**src/rtl/bank_rf_wb_scheduler.sv**
```systemverilog
// Write-back scheduler for the 2-bank (even/odd) register file: two requests per cycle,
// bank conflicts serialised through a 1-entry holding buffer, post-reset zeroing pass.
module bank_rf_wb_scheduler #(
  parameter int WIDTH          = 32,
  parameter bit CLEAR_ON_RESET = 1'b1,
  parameter bit DROP_R0        = 1'b1
) (
  input  logic             clk,
  input  logic             rst,
  input  logic             wb0_valid_i,
  input  logic [4:0]       wb0_addr_i,
  input  logic [WIDTH-1:0] wb0_data_i,
  output logic             wb0_ready_o,
  input  logic             wb1_valid_i,
  input  logic [4:0]       wb1_addr_i,
  input  logic [WIDTH-1:0] wb1_data_i,
  output logic             wb1_ready_o,
  output logic             rf_we0_o,
  output logic [4:0]       rf_wa0_o,
  output logic [WIDTH-1:0] rf_wd0_o,
  output logic             rf_we1_o,
  output logic [4:0]       rf_wa1_o,
  output logic [WIDTH-1:0] rf_wd1_o,
  output logic             pend_valid_o,
  output logic [4:0]       pend_addr_o,
  output logic [WIDTH-1:0] pend_data_o,
  output logic             init_done_o
);

  typedef enum logic {S_INIT, S_RUN} state_e;
  localparam state_e RST_STATE = CLEAR_ON_RESET ? S_INIT : S_RUN;

  state_e           state_q, state_d;
  logic [3:0]       cnt_q, cnt_d;
  logic             pend_q, pend_d;
  logic [4:0]       pa_q, pa_d;
  logic [WIDTH-1:0] pd_q, pd_d;
  logic             we0_q, we0_d, we1_q, we1_d;
  logic [4:0]       wa0_q, wa0_d, wa1_q, wa1_d;
  logic [WIDTH-1:0] wd0_q, wd0_d, wd1_q, wd1_d;
  logic             init_done_q, init_done_d;
  logic             rdy0, rdy1;
  logic             drop0, drop1, live0, live1;

  // Up to two writes issue per cycle; slot order is program order, banks always differ.
  logic [1:0]            iss_v;
  logic [1:0][4:0]       iss_a;
  logic [1:0][WIDTH-1:0] iss_d;

  // Dropped r0 writes count as invalid for every bank check.
  assign drop0 = DROP_R0 && (wb0_addr_i == 5'd0);
  assign drop1 = DROP_R0 && (wb1_addr_i == 5'd0);
  assign live0 = wb0_valid_i && !drop0;
  assign live1 = wb1_valid_i && !drop1;

  always_comb begin
    state_d     = state_q;
    cnt_d       = cnt_q;
    pend_d      = pend_q;
    pa_d        = pa_q;
    pd_d        = pd_q;
    we0_d       = 1'b0;
    we1_d       = 1'b0;
    wa0_d       = wa0_q;
    wa1_d       = wa1_q;
    wd0_d       = wd0_q;
    wd1_d       = wd1_q;
    init_done_d = (state_q == S_RUN);
    rdy0        = 1'b0;
    rdy1        = 1'b0;
    iss_v       = '0;
    iss_a       = '0;
    iss_d       = '0;

    case (state_q)
      S_INIT: begin
        we0_d = 1'b1;
        we1_d = 1'b1;
        wa0_d = {cnt_q, 1'b0};
        wa1_d = {cnt_q, 1'b1};
        wd0_d = '0;
        wd1_d = '0;
        cnt_d = cnt_q + 4'd1;
        if (cnt_q == 4'd15) state_d = S_RUN;
      end
      S_RUN: begin
        if (!pend_q) begin
          rdy0 = 1'b1;
          rdy1 = 1'b1;
          iss_v[0] = live0;
          iss_a[0] = wb0_addr_i;
          iss_d[0] = wb0_data_i;
          if (live0 && live1 && (wb0_addr_i[0] == wb1_addr_i[0])) begin
            pend_d = 1'b1;
            pa_d   = wb1_addr_i;
            pd_d   = wb1_data_i;
          end else begin
            iss_v[1] = live1;
            iss_a[1] = wb1_addr_i;
            iss_d[1] = wb1_data_i;
          end
        end else begin
          // Buffered entry drains now; wb0 may ride along on the opposite bank.
          rdy0     = drop0 || (wb0_addr_i[0] != pa_q[0]);
          pend_d   = 1'b0;
          iss_v[0] = 1'b1;
          iss_a[0] = pa_q;
          iss_d[0] = pd_q;
          iss_v[1] = live0 && rdy0;
          iss_a[1] = wb0_addr_i;
          iss_d[1] = wb0_data_i;
        end
      end
      default: state_d = RST_STATE;
    endcase

    for (int i = 0; i < 2; i++) begin
      if (iss_v[i]) begin
        if (iss_a[i][0]) begin
          we1_d = 1'b1;
          wa1_d = iss_a[i];
          wd1_d = iss_d[i];
        end else begin
          we0_d = 1'b1;
          wa0_d = iss_a[i];
          wd0_d = iss_d[i];
        end
      end
    end
  end

  always_ff @(posedge clk or posedge rst) begin
    if (rst) begin
      state_q     <= RST_STATE;
      cnt_q       <= 4'd0;
      pend_q      <= 1'b0;
      pa_q        <= 5'd0;
      pd_q        <= '0;
      we0_q       <= 1'b0;
      we1_q       <= 1'b0;
      wa0_q       <= 5'd0;
      wa1_q       <= 5'd0;
      wd0_q       <= '0;
      wd1_q       <= '0;
      init_done_q <= 1'b0;
    end else begin
      state_q     <= state_d;
      cnt_q       <= cnt_d;
      pend_q      <= pend_d;
      pa_q        <= pa_d;
      pd_q        <= pd_d;
      we0_q       <= we0_d;
      we1_q       <= we1_d;
      wa0_q       <= wa0_d;
      wa1_q       <= wa1_d;
      wd0_q       <= wd0_d;
      wd1_q       <= wd1_d;
      init_done_q <= init_done_d;
    end
  end

  // Readys are forced low while reset is held, even when there is no clear pass.
  assign wb0_ready_o  = rdy0 && !rst;
  assign wb1_ready_o  = rdy1 && !rst;
  assign rf_we0_o     = we0_q;
  assign rf_wa0_o     = wa0_q;
  assign rf_wd0_o     = wd0_q;
  assign rf_we1_o     = we1_q;
  assign rf_wa1_o     = wa1_q;
  assign rf_wd1_o     = wd1_q;
  assign pend_valid_o = pend_q;
  assign pend_addr_o  = pa_q;
  assign pend_data_o  = pd_q;
  assign init_done_o  = init_done_q;

endmodule

```
**config.mk**
```make
export PLATFORM = asap7
export DESIGN_NAME = bank_rf_wb_scheduler
export DESIGN_NICKNAME = d
export VERILOG_FILES = /design/src/rtl/bank_rf_wb_scheduler.sv
export SDC_FILE = /design/constraint.sdc
export NUM_CORES = 1
export LEC_CHECK = 0
export BUFFER_PORTS_ARGS = -buffer_cell BUFx2_ASAP7_75t_R
export CAP_MARGIN = 30
export CELL_PAD_IN_SITES_DETAIL_PLACEMENT = 1
export CELL_PAD_IN_SITES_GLOBAL_PLACEMENT = 1
export CORE_MARGIN = 1
export CORE_UTILIZATION = 37
export CORNER = WC
export DETAILED_ROUTE_END_ITERATION = 6
export PLACE_DENSITY_LB_ADDON = 0.3
export SLEW_MARGIN = 5
export SYNTH_ARGS = -nofsm -noshare
export SYNTH_HDL_FRONTEND = slang
export SYNTH_SLANG_ARGS = --single-unit
```
**constraint.sdc**
```tcl
# times in ps, capacitances in fF
create_clock -name clk -period 1590 [get_ports clk]
set_clock_uncertainty 5 [all_clocks]
set_input_delay 79.5 -clock clk [delete_from_list [all_inputs] [get_ports clk]]
set_output_delay 79.5 -clock clk [all_outputs]
set_load 2 [all_outputs]
```
==> flow_metrics.tcl, run 1 <==
set metrics [dict create \
    status "complete, no violations" \
    slew_headroom_pct 16.8 \
    diodes 0 \
    finalHoldViolations 0 \
    wl_m2_um 1290 \
    wl_m3_um 1630 \
    syn_area_um2 116 \
    worst_pin_slew_ps 266 \
    die_w_um 19.7 \
    yosysWarningCount 1 \
    insertion_delay_ps 123 \
    setup_tns_ps 0 \
    vias 9676 \
    dp.final_hpwl_um 2380 \
    wl_per_cell_um 2.49 \
    ios 195 \
    fmax_ghz 1.12 \
    grt_start_max_net_pins 63 \
    hold_class "primary input to flop" \
    fp-row-count 65 \
    syn_inst 889 \
    peakVddDrop_mv 0.656 \
    first_pass_iters 4 \
    power_leakage_nw 1310 \
    htree_levels 4 \
    place_area_um2 134 \
    start_util_pct 37.5 \
    layout-drive-gt1-share_pct 37.6 \
    reg2regPathDepth 7 \
    ant_nets 0 \
    post-cts-setup-buffers 0 \
    clock-sinks 120 \
    fin_util_pct 45.8 \
    min_period_ps 890 \
    syn_avg_cell_area_um2 0.131 \
    clkTransAtPathRegs_ps 22 \
    via_per_inst 7.21 \
    rsz0062_at_grt "no" \
    maxSlewViolCount 0 \
    cp-end-kind "flop" \
    holdPathStages 3 \
    min_from "wb1_data_i[2]" \
    core_um2 310 \
    first_iter_violations 241 \
    synthFlopType "DFFASRHQNx1" \
    root_buffer "BUFx4" \
    worstReg2RegEnd "rf_wd1_o[9]" \
    dr_wl_m4_um 288 \
    port_buffers 194 \
    cp-start-kind "flop" \
    post_cts_resized 0 \
    crit_type "flop to flop" \
    num-nets-final 1278 \
    min_period_over_period_pct 56.0 \
    grt.total_usage_pct 10.4 \
    regToRegSetupSlack_ps 700 \
    power_density_nw_per_um2 2000 \
    setup_violations 0 \
    rr_startpoint "pend_valid_o" \
    arrival_ps 994 \
    area_growth_pct 22.3 \
    drv_cap 0 \
    cp_data_required_time_ps 1694 \
    cts-buffers-inserted 17 \
    gp_congestion 0.539 \
    die_h_um 19.7 \
    dieArea_um2 389 \
    clockBufferDepth 2 \
    cp_max_fo 58 \
    overflow 0 \
    grt_pass1_wl_um 5030 \
    grt_pass1_vias 9009 \
    design_area_um2 142 \
    seq_area_frac_synth_pct 39.2 \
    ys_ff_latch 120 \
    yosysUniqueCellTypes 37 \
    async_flop_share_pct 100 \
    drt_wl_total_um 3340 \
    cts_tree "done" \
    drc 0 \
    holdPathEnd "pend_data_o[2]" \
]
## worst max-delay path by stage
| stage | from | to | slack (ps) | depth (start not counted) |
|---|---|---|---|---|
| detailed placement | pend_valid_o | rf_wd1_o[9] | 708 | 7 |
| global placement | wb0_addr_i[0] | rf_wa0_o[4] | 715 | 7 |
| finish | pend_valid_o | rf_wd1_o[9] | 700 | 7 |
| floorplan | rst | wb1_ready_o | 720 | 2 |
| CTS | pend_valid_o | rf_wd1_o[9] | 694 | 7 |
| global route | pend_valid_o | rf_wd1_o[9] | 658 | 7 |
## cell usage after synthesis, types with 3 or more instances
cell type,count,area share (%)
AO22x2,12,1.5
AO32x1,11,1.1
OR3x1,71,5.3
AND2x2,17,1.3
AO21x1,38,2.9
OA21x2,91,8.0
AND4x1,11,0.97
NOR2x1,6,0.45
AOI211x1,5,0.75
NAND2x1,99,7.5
AOI21x1,15,1.5
INVx1,154,5.8
NAND3x1,3,0.41
AO211x2,4,0.80
OR2x2,24,1.8
XNOR2x2,4,0.55
DFFASRHQNx1,120,39
OAI22x1,63,7.9
AND3x1,11,0.83
OAI21x1,16,1.6
BUFx4f,4,0.40
BUFx3,10,0.75
AOI22x1,5,0.63
BUFx2,56,3.5
AO22x1,7,0.79
OA211x2,12,1.2
BUFx6f,5,0.63
## worst max-delay path, stage by stage (launching register included)
cell	delay, ps
DFFASRHQNx1	197
BUFx5	128
INVx2	102
AND2x2	67
OAI21x1	65
BUFx2	90
NOR2x2	111
AO32x1	85
## layout make-up
cell class                 count  area [um^2]
tie                          120         5.25
multi-input combinational    537         57.3
fill                        2133          168
sequential                   120         45.5
inverter                     154         6.79
clock inverter                 6        0.437
clock buffer                  25         4.62
timing repair buffer         250         18.4
tap                          130         3.79
## logic make-up after synthesis
| group | Yosys count | synth area share (%) |
|---|---|---|
| DFF | 120 | 39.2 |
| AOI/OAI and AO/OA | 283 | 29.2 |
| and+or+nand+nor | 248 | 19.2 |
| xor gates and xnor gates | 6 | 0.828 |
| other | 1 | 0.0377 |
| buffers and inverters | 231 | 11.5 |
## power by group
part | leakage [nW] | internal, W | total [W] | switching, W
Sequential | 303 | 0.0000858 | 0.0000991 | 0.0000130
Clock | 99.5 | 0.0000474 | 0.0000767 | 0.0000292
Combinational | 904 | 0.0000526 | 0.000108 | 0.0000548
Total | 1310 | 0.000186 | 0.000284 | 0.0000970
## per-layer routing
layer  global-route usage [%]  share of wire [%]  vias to the layer above
M7                          0                  0                        -
M6                          0                  0                        0
M5                       2.97                3.8                        0
M4                       2.72                8.6                      124
M3                       21.3                 49                      623
M2                       23.6                 39                     5443
M1                          -                  -                     3486
## state kept, by name, summed over array words and instances, names as in the netlist
name          flops
pend_data_o      32
rf_wd0_o         32
rf_wd1_o         32
pend_addr_o       5
rf_wa0_o          5
rf_wa1_o          5
cnt_q             4
init_done_d       1
init_done_o       1
pend_valid_o      1
rf_we0_o          1
rf_we1_o          1
## cells in the final DEF (no fill, tap or decap), types with 16 or more instances in the layout
| cell type | n |
|---|---|
| INVx1 | 152 |
| OAI22x1 | 63 |
| BUFx10 | 18 |
| OA21x2 | 91 |
| DFFASRHQNx1 | 120 |
| AND2x2 | 17 |
| NAND2x1 | 99 |
| OR3x1 | 71 |
| TIEHIx1 | 120 |
| OR2x2 | 24 |
| OAI21x1 | 16 |
| AO21x1 | 35 |
| BUFx2 | 248 |
## through the flow
stage / power, W / hold slack [ps] / std cells / worst slack, ps
after detailed placement: 0.000208 / 97.9 / 1268 / 708
after global routing: 0.000294 / 6.06 / 1342 / 658
final: 0.000284 / 13.7 / 1342 / 700
after global placement: 0.000207 / 97.6 / 1268 / 715
after floorplan: 0.000177 / 81.2 / 1008 / 720
after CTS: 0.000286 / 3.37 / 1341 / 694
## repair_timing
item	CTS	global route
endpoints found under the setup margin	0	0
hold buffers	42	1
endpoints found under the hold margin	42	4
No activity file was read; power rests on OpenSTA's default activity.
==> run 2: changes to the inputs <==
--- a/config.mk
+++ b/config.mk
@@ -5,6 +5,7 @@
 export SDC_FILE = /design/constraint.sdc
 export NUM_CORES = 1
 export LEC_CHECK = 0
+export ABC_AREA = 1
 export BUFFER_PORTS_ARGS = -buffer_cell BUFx2_ASAP7_75t_R
 export CAP_MARGIN = 30
 export CELL_PAD_IN_SITES_DETAIL_PLACEMENT = 1
==> constraint.sdc (replaced) <==
# times in ps, capacitances in fF
create_clock -name clk -period 931 [get_ports clk]
set_clock_uncertainty 5 [all_clocks]
set_input_delay 46.55 -clock clk [delete_from_list [all_inputs] [get_ports clk]]
set_output_delay 46.55 -clock clk [all_outputs]
set_load 2 [all_outputs]
==> run 2 against run 1 <==
Sequential share of layout area decreased by 3.1 points. First-iteration DRC count fell by 31%. Die area rose by 4.3%. Combinational power up 94%. Global-route usage rose by 0.26 points. Critical path type unchanged. Critical endpoint is now rf_wa0_o[2]. Largest cell class unchanged. Highest routed layer unchanged.
==> flow_metrics.tcl, run 2 <==
set metrics [dict create \
    synthTopCellsByCount "NAND2x1, INVx1, DFFASRHQNx1" \
    ys_ff_latch 120 \
    final_cell_mix "BUFx2, NAND2x1, INVx1, DFFASRHQNx1, TIEHIx1" \
    yosysWarningCount 1 \
    layout-drive-gt1-share_pct 39.8 \
    synth_top_area_share_pct 37.4 \
    ant_nets 0 \
    min_period_ps 697 \
    cp_data_required_time_ps 1017 \
    synth_area_leaders "DFFASRHQNx1, NAND2x1, OAI21x1" \
    post_cts_resized 0 \
    fp-row-count 66 \
    peakVddDrop_mv 1.05 \
    clockBufferDepth 2 \
    diodes 0 \
    setup_tns_ps 0 \
    grt_pass1_wl_um 5400 \
    setup_violations 0 \
    vias 10400 \
    synthFlopType "DFFASRHQNx1" \
    syn_avg_cell_area_um2 0.125 \
    wl_m3_um 1660 \
    cp-end-kind "flop" \
    first_iter_violations 166 \
    drv_cap 0 \
    port_buffers 194 \
    rsz0062_at_grt "no" \
    cp_max_fo 35 \
    wl_per_cell_um 2.30 \
    core_um2 322 \
    cp-start-kind "flop" \
    insertion_delay_ps 126 \
    cts_tree "done" \
    die_h_um 20.1 \
    status "complete, no violations" \
    htree_levels 4 \
    yosysUniqueCellTypes 29 \
    grt.total_usage_pct 10.6 \
    rr_startpoint "init_done_d" \
    first_pass_iters 3 \
    seq_area_frac_synth_pct 37.4 \
    syn_inst 977 \
    worst_pin_slew_ps 281 \
    async_flop_share_pct 100 \
    min_from "wb1_data_i[10]" \
    gp_congestion 0.569 \
    hold_class "primary input to flop" \
    grt_pass1_vias 9818 \
    reg2regPathDepth 6 \
    via_per_inst 6.68 \
    holdPathStages 4 \
    dp.cells 1371 \
    power_leakage_nw 1530 \
    cp-startpoint "init_done_d" \
    clkTransAtPathRegs_ps 23 \
    dr_wl_m4_um 334 \
    arrival_ps 783 \
    drc 0 \
    num-nets-final 1488 \
    routed.top_layer "M5" \
    min_period_over_period_pct 74.9 \
    stdcell_count 1555 \
    area_growth_pct 29.0 \
    cts-buffers-inserted 17 \
    power_density_nw_per_um2 3140 \
    clock-sinks 120 \
    start_util_pct 37.8 \
    dp.final_hpwl_um 2480 \
    grt_start_max_net_pins 71 \
    finalHoldViolations 0 \
    syn_area_um2 122 \
    ios 195 \
    slew_headroom_pct 12.2 \
    dieArea_um2 406 \
    yosysMostFrequentCell "NAND2x1" \
    die_w_um 20.1 \
    fmax_ghz 1.43 \
    num-fill-cells 2372 \
    overflow 0 \
    crit_type "flop to flop" \
    drt_wl_total_um 3580 \
    maxSlewViolCount 0 \
    yosys.area.top_type "DFFASRHQNx1" \
    wl_m2_um 1450 \
    root_buffer "BUFx4" \
    final_common_cell "BUFx2" \
]
[run 2: cell types whose count changed after synthesis, sizes merged, moves of 7 or more]
cell   delta
OA22      +7
BUF      -12
OAI21    +91
NOR2     +30
OR3      -62
OA211    -11
OAI22    -46
OA21     -24
AO21     +23
NAND2    +71
AND2     +60
OR2      -15
AND4     -11
AO32     -11
[run 2: report_power, final]
group / internal (W) / leakage, nW / total, W / switching [W]
logic: 0.0000985 / 1160 / 0.000209 / 0.000109
registers: 0.000136 / 274 / 0.000153 / 0.0000169
clock network: 0.0000745 / 99.7 / 0.000131 / 0.0000566
total: 0.000309 / 1530 / 0.000493 / 0.000183
[run 2: per-stage QoR]
stage	utilization, %	instance area (um^2)	power, W	setup slack (ps)	hold WS [ps]
final	48.7	157	0.000493	234	7.62
after global routing	48.7	157	0.000511	209	-0.155
after CTS	48.5	157	0.000494	230	0.421
after detailed placement	43.7	141	0.000350	233	77.3
after global placement	43.7	141	0.000348	248	76.7
after floorplan	-	127	0.000297	98.3	52.1
[run 2: timing repair]
action / in CTS / in global routing
setup buffers: 0 / 0
hold buffers: 144 / 8
hold endpoints to repair: 135 / 8
[run 2: path summary, 6_finish.rpt]
path                            slack [ps]               to
worst max-delay path                   234      rf_wa0_o[2]
min in group asynchronous               14  pend_data_o[29]
worst min register to register          77      rf_wa1_o[0]
max in group asynchronous              718     rf_wd0_o[23]
worst max register to register         234      rf_wa0_o[2]
worst min-delay path                     8  pend_data_o[10]
[run 2: routing by layer]
metal,global-route usage (%),up-vias
M2,25.6,5741
M4,3.10,122
M7,0,-
M1,-,3862
M5,3.02,0
M6,0,0
M3,20.5,658
[run 2: logic make-up (layout without fill, tap and decap cells)]
| group | after synthesis | in the layout | synth area share (%) |
|---|---|---|---|
| AOI/OAI and AO/OA | 315 | 315 | 29.0 |
| xor gates and xnor gates | 4 | 4 | 0.527 |
| buffers and inverters | 221 | 548 | 10.0 |
| DFF | 120 | 120 | 37.4 |
| other | 1 | 120 | 0.0359 |
| and+or+nand+nor | 316 | 316 | 23.0 |
[run 2: layout make-up]
type / instances / area (um^2) / area share, %
clock inverters: 12 / 1.11 / 0.705
flip-flops and latches: 120 / 45.5 / 29.0
well taps: 132 / 3.85 / 2.45
tie cells: 120 / 5.25 / 3.34
inverters: 156 / 7.00 / 4.46
clock buffers: 20 / 3.95 / 2.52
multi-input cells: 635 / 64.0 / 40.7
repair buffers: 360 / 26.4 / 16.8
[run 2: worst max-delay path, cell delays in order, from the launching register on]
cell,delay [ps]
DFFASRHQNx1,117
INVx4,93
BUFx2,147
OAI21x1,152
AOI21x1,81
NAND2x1,29
NAND2x1,25
==> run 3: changes to the inputs <==
==> constraint.sdc (replaced) <==
# times in ps, capacitances in fF
create_clock -name clk -period 610 [get_ports clk]
set_clock_uncertainty 5 [all_clocks]
set_input_delay 30.5 -clock clk [delete_from_list [all_inputs] [get_ports clk]]
set_output_delay 30.5 -clock clk [all_outputs]
set_load 2 [all_outputs]
==> run 3 against run 2 <==
Combinational power grew 56%. Die area is the same. Critical path depth increased by 3. Worst setup slack lost 190 ps. Largest cell class unchanged. Highest routed layer unchanged.
==> flow_metrics.tcl, run 3 (same netlist as run 2, synthesis figures left out) <==
set metrics [dict create \
    setup_tns_ps 0 \
    dr_wl_m4_um 360 \
    drc 0 \
    fmax_ghz 1.77 \
    rr_startpoint "pend_valid_o" \
    overflow 0 \
    regToRegSetupSlack_ps 45 \
    grt.total_usage_pct 10.8 \
    wl_per_cell_um 2.27 \
    insertion_delay_ps 125 \
    holdWs_ps 0.851 \
    power_density_nw_per_um2 4750 \
    dp_slack_ps 55.0 \
    diodes 0 \
    worst_pin_slew_ps 237 \
    min_period_ps 565 \
    die_w_um 20.1 \
    maxSlewViolCount 0 \
    cp_max_fo 53 \
    grt_pass1_wl_um 5500 \
    vias 10500 \
    ios 195 \
    core_um2 322 \
    first_pass_iters 4 \
    first_iter_violations 185 \
    wl_m3_um 1620 \
    root_buffer "BUFx4" \
    cts_tree "done" \
    slew_headroom_pct 26.1 \
    cp-start-kind "flop" \
    reg2regPathDepth 9 \
    hold_class "primary input to async pin" \
    via_per_inst 6.63 \
    die_h_um 20.1 \
    clkTransAtPathRegs_ps 22 \
    clock-sinks 120 \
    cts-buffers-inserted 17 \
    start_util_pct 37.8 \
    gp_congestion 0.569 \
    wl_m2_um 1480 \
    crit_type "flop to flop" \
    dp.final_hpwl_um 2510 \
    setup_violations 0 \
    grt_start_max_net_pins 79 \
    arrival_ps 670 \
    dieArea_um2 406 \
    final_common_cell "BUFx2" \
    post-cts-setup-buffers 0 \
    postCtsHoldBufs 174 \
    port_buffers 194 \
    drv_cap 0 \
    rsz0062_at_grt "no" \
    fin_ws_ps 44.6 \
    finalHoldViolations 0 \
    power_leakage_nw 1590 \
    htree_levels 4 \
    grt_pass1_vias 9977 \
    cp-end-kind "flop" \
    routed.top_layer "M5" \
    peakVddDrop_mv 1.70 \
    worstReg2RegEnd "rf_wd0_o[16]" \
    clockBufferDepth 2 \
    cp_data_required_time_ps 714 \
    fp-row-count 66 \
    min_period_over_period_pct 92.7 \
    final_cell_mix "BUFx2, NAND2x1, INVx1, DFFASRHQNx1, TIEHIx1" \
    layout-drive-gt1-share_pct 41.0 \
    num-nets-final 1520 \
    drt_wl_total_um 3590 \
    status "complete, no violations" \
    area_growth_pct 31.5 \
    ant_nets 0 \
]
-- run 3: cell types whose count changed in the layout (fill, tap and decap cells not counted), moves of 3 or more --
cell,previous run,this run
BUFx2,354,374
BUFx3,2,5
BUFx6f,0,8
BUFx8,1,4
INVx3,2,5
INVx4,9,3
-- run 3: cell type report --
| type | count | area, um^2 |
|---|---|---|
| fill | 2384 | 162 |
| multi-input combinational | 635 | 64.0 |
| sequential | 120 | 45.5 |
| timing repair buffer | 392 | 29.5 |
| inverter | 156 | 7.01 |
| tie | 120 | 5.25 |
| clock buffer | 24 | 4.55 |
| tap | 132 | 3.85 |
| clock inverter | 6 | 0.452 |
-- run 3: power breakdown --
part           total (W)  switching [W]  internal [W]
combinational   0.000326       0.000169      0.000156
sequential      0.000234      0.0000259      0.000208
clock           0.000200      0.0000772      0.000123
-- run 3: metrics by stage --
step / instance area (um^2) / util, % / total power (W) / instances
3_5_place_dp: 142 / 44.2 / 0.000534 / 1381
2_1_floorplan: 127 / - / 0.000452 / 1096
4_1_cts: 160 / 49.7 / 0.000761 / 1585
5_1_grt: 160 / 49.7 / 0.000787 / 1585
3_3_place_gp: 142 / 44.2 / 0.000532 / 1381
6_report: 160 / 49.7 / 0.000760 / 1585
-- run 3: critical path: stages, from the launching register on --
cell and delay (ps):
DFFASRHQNx1 103, BUFx5 94, NOR2x1 43, NAND2x1 39
OAI21x1 25, NAND2x1 35, NOR2x1 29, BUFx6f 68
NAND2x1 55, OAI21x1 24
-- run 3: how the worst max path moves through the flow --
stage / startpoint / end / slack (ps) / cells after the start
6_report: pend_valid_o / rf_wd0_o[16] / 45 / 9
5_1_grt: pend_valid_o / rf_wd0_o[16] / 24 / 9
4_1_cts: pend_valid_o / rf_wa0_o[4] / 53 / 9
3_5_place_dp: pend_valid_o / rf_wa0_o[4] / 55 / 9
3_3_place_gp: pend_valid_o / rf_wa0_o[4] / 62 / 9
2_1_floorplan: rst / wb0_ready_o / 130 / 3
-- run 3: layer usage --
layer	GRT usage, %	vias to the layer above
M1	-	3924
M2	26.4	5793
M5	2.81	0
M3	20.2	652
M6	0	0
M4	3.44	132
M7	0	-
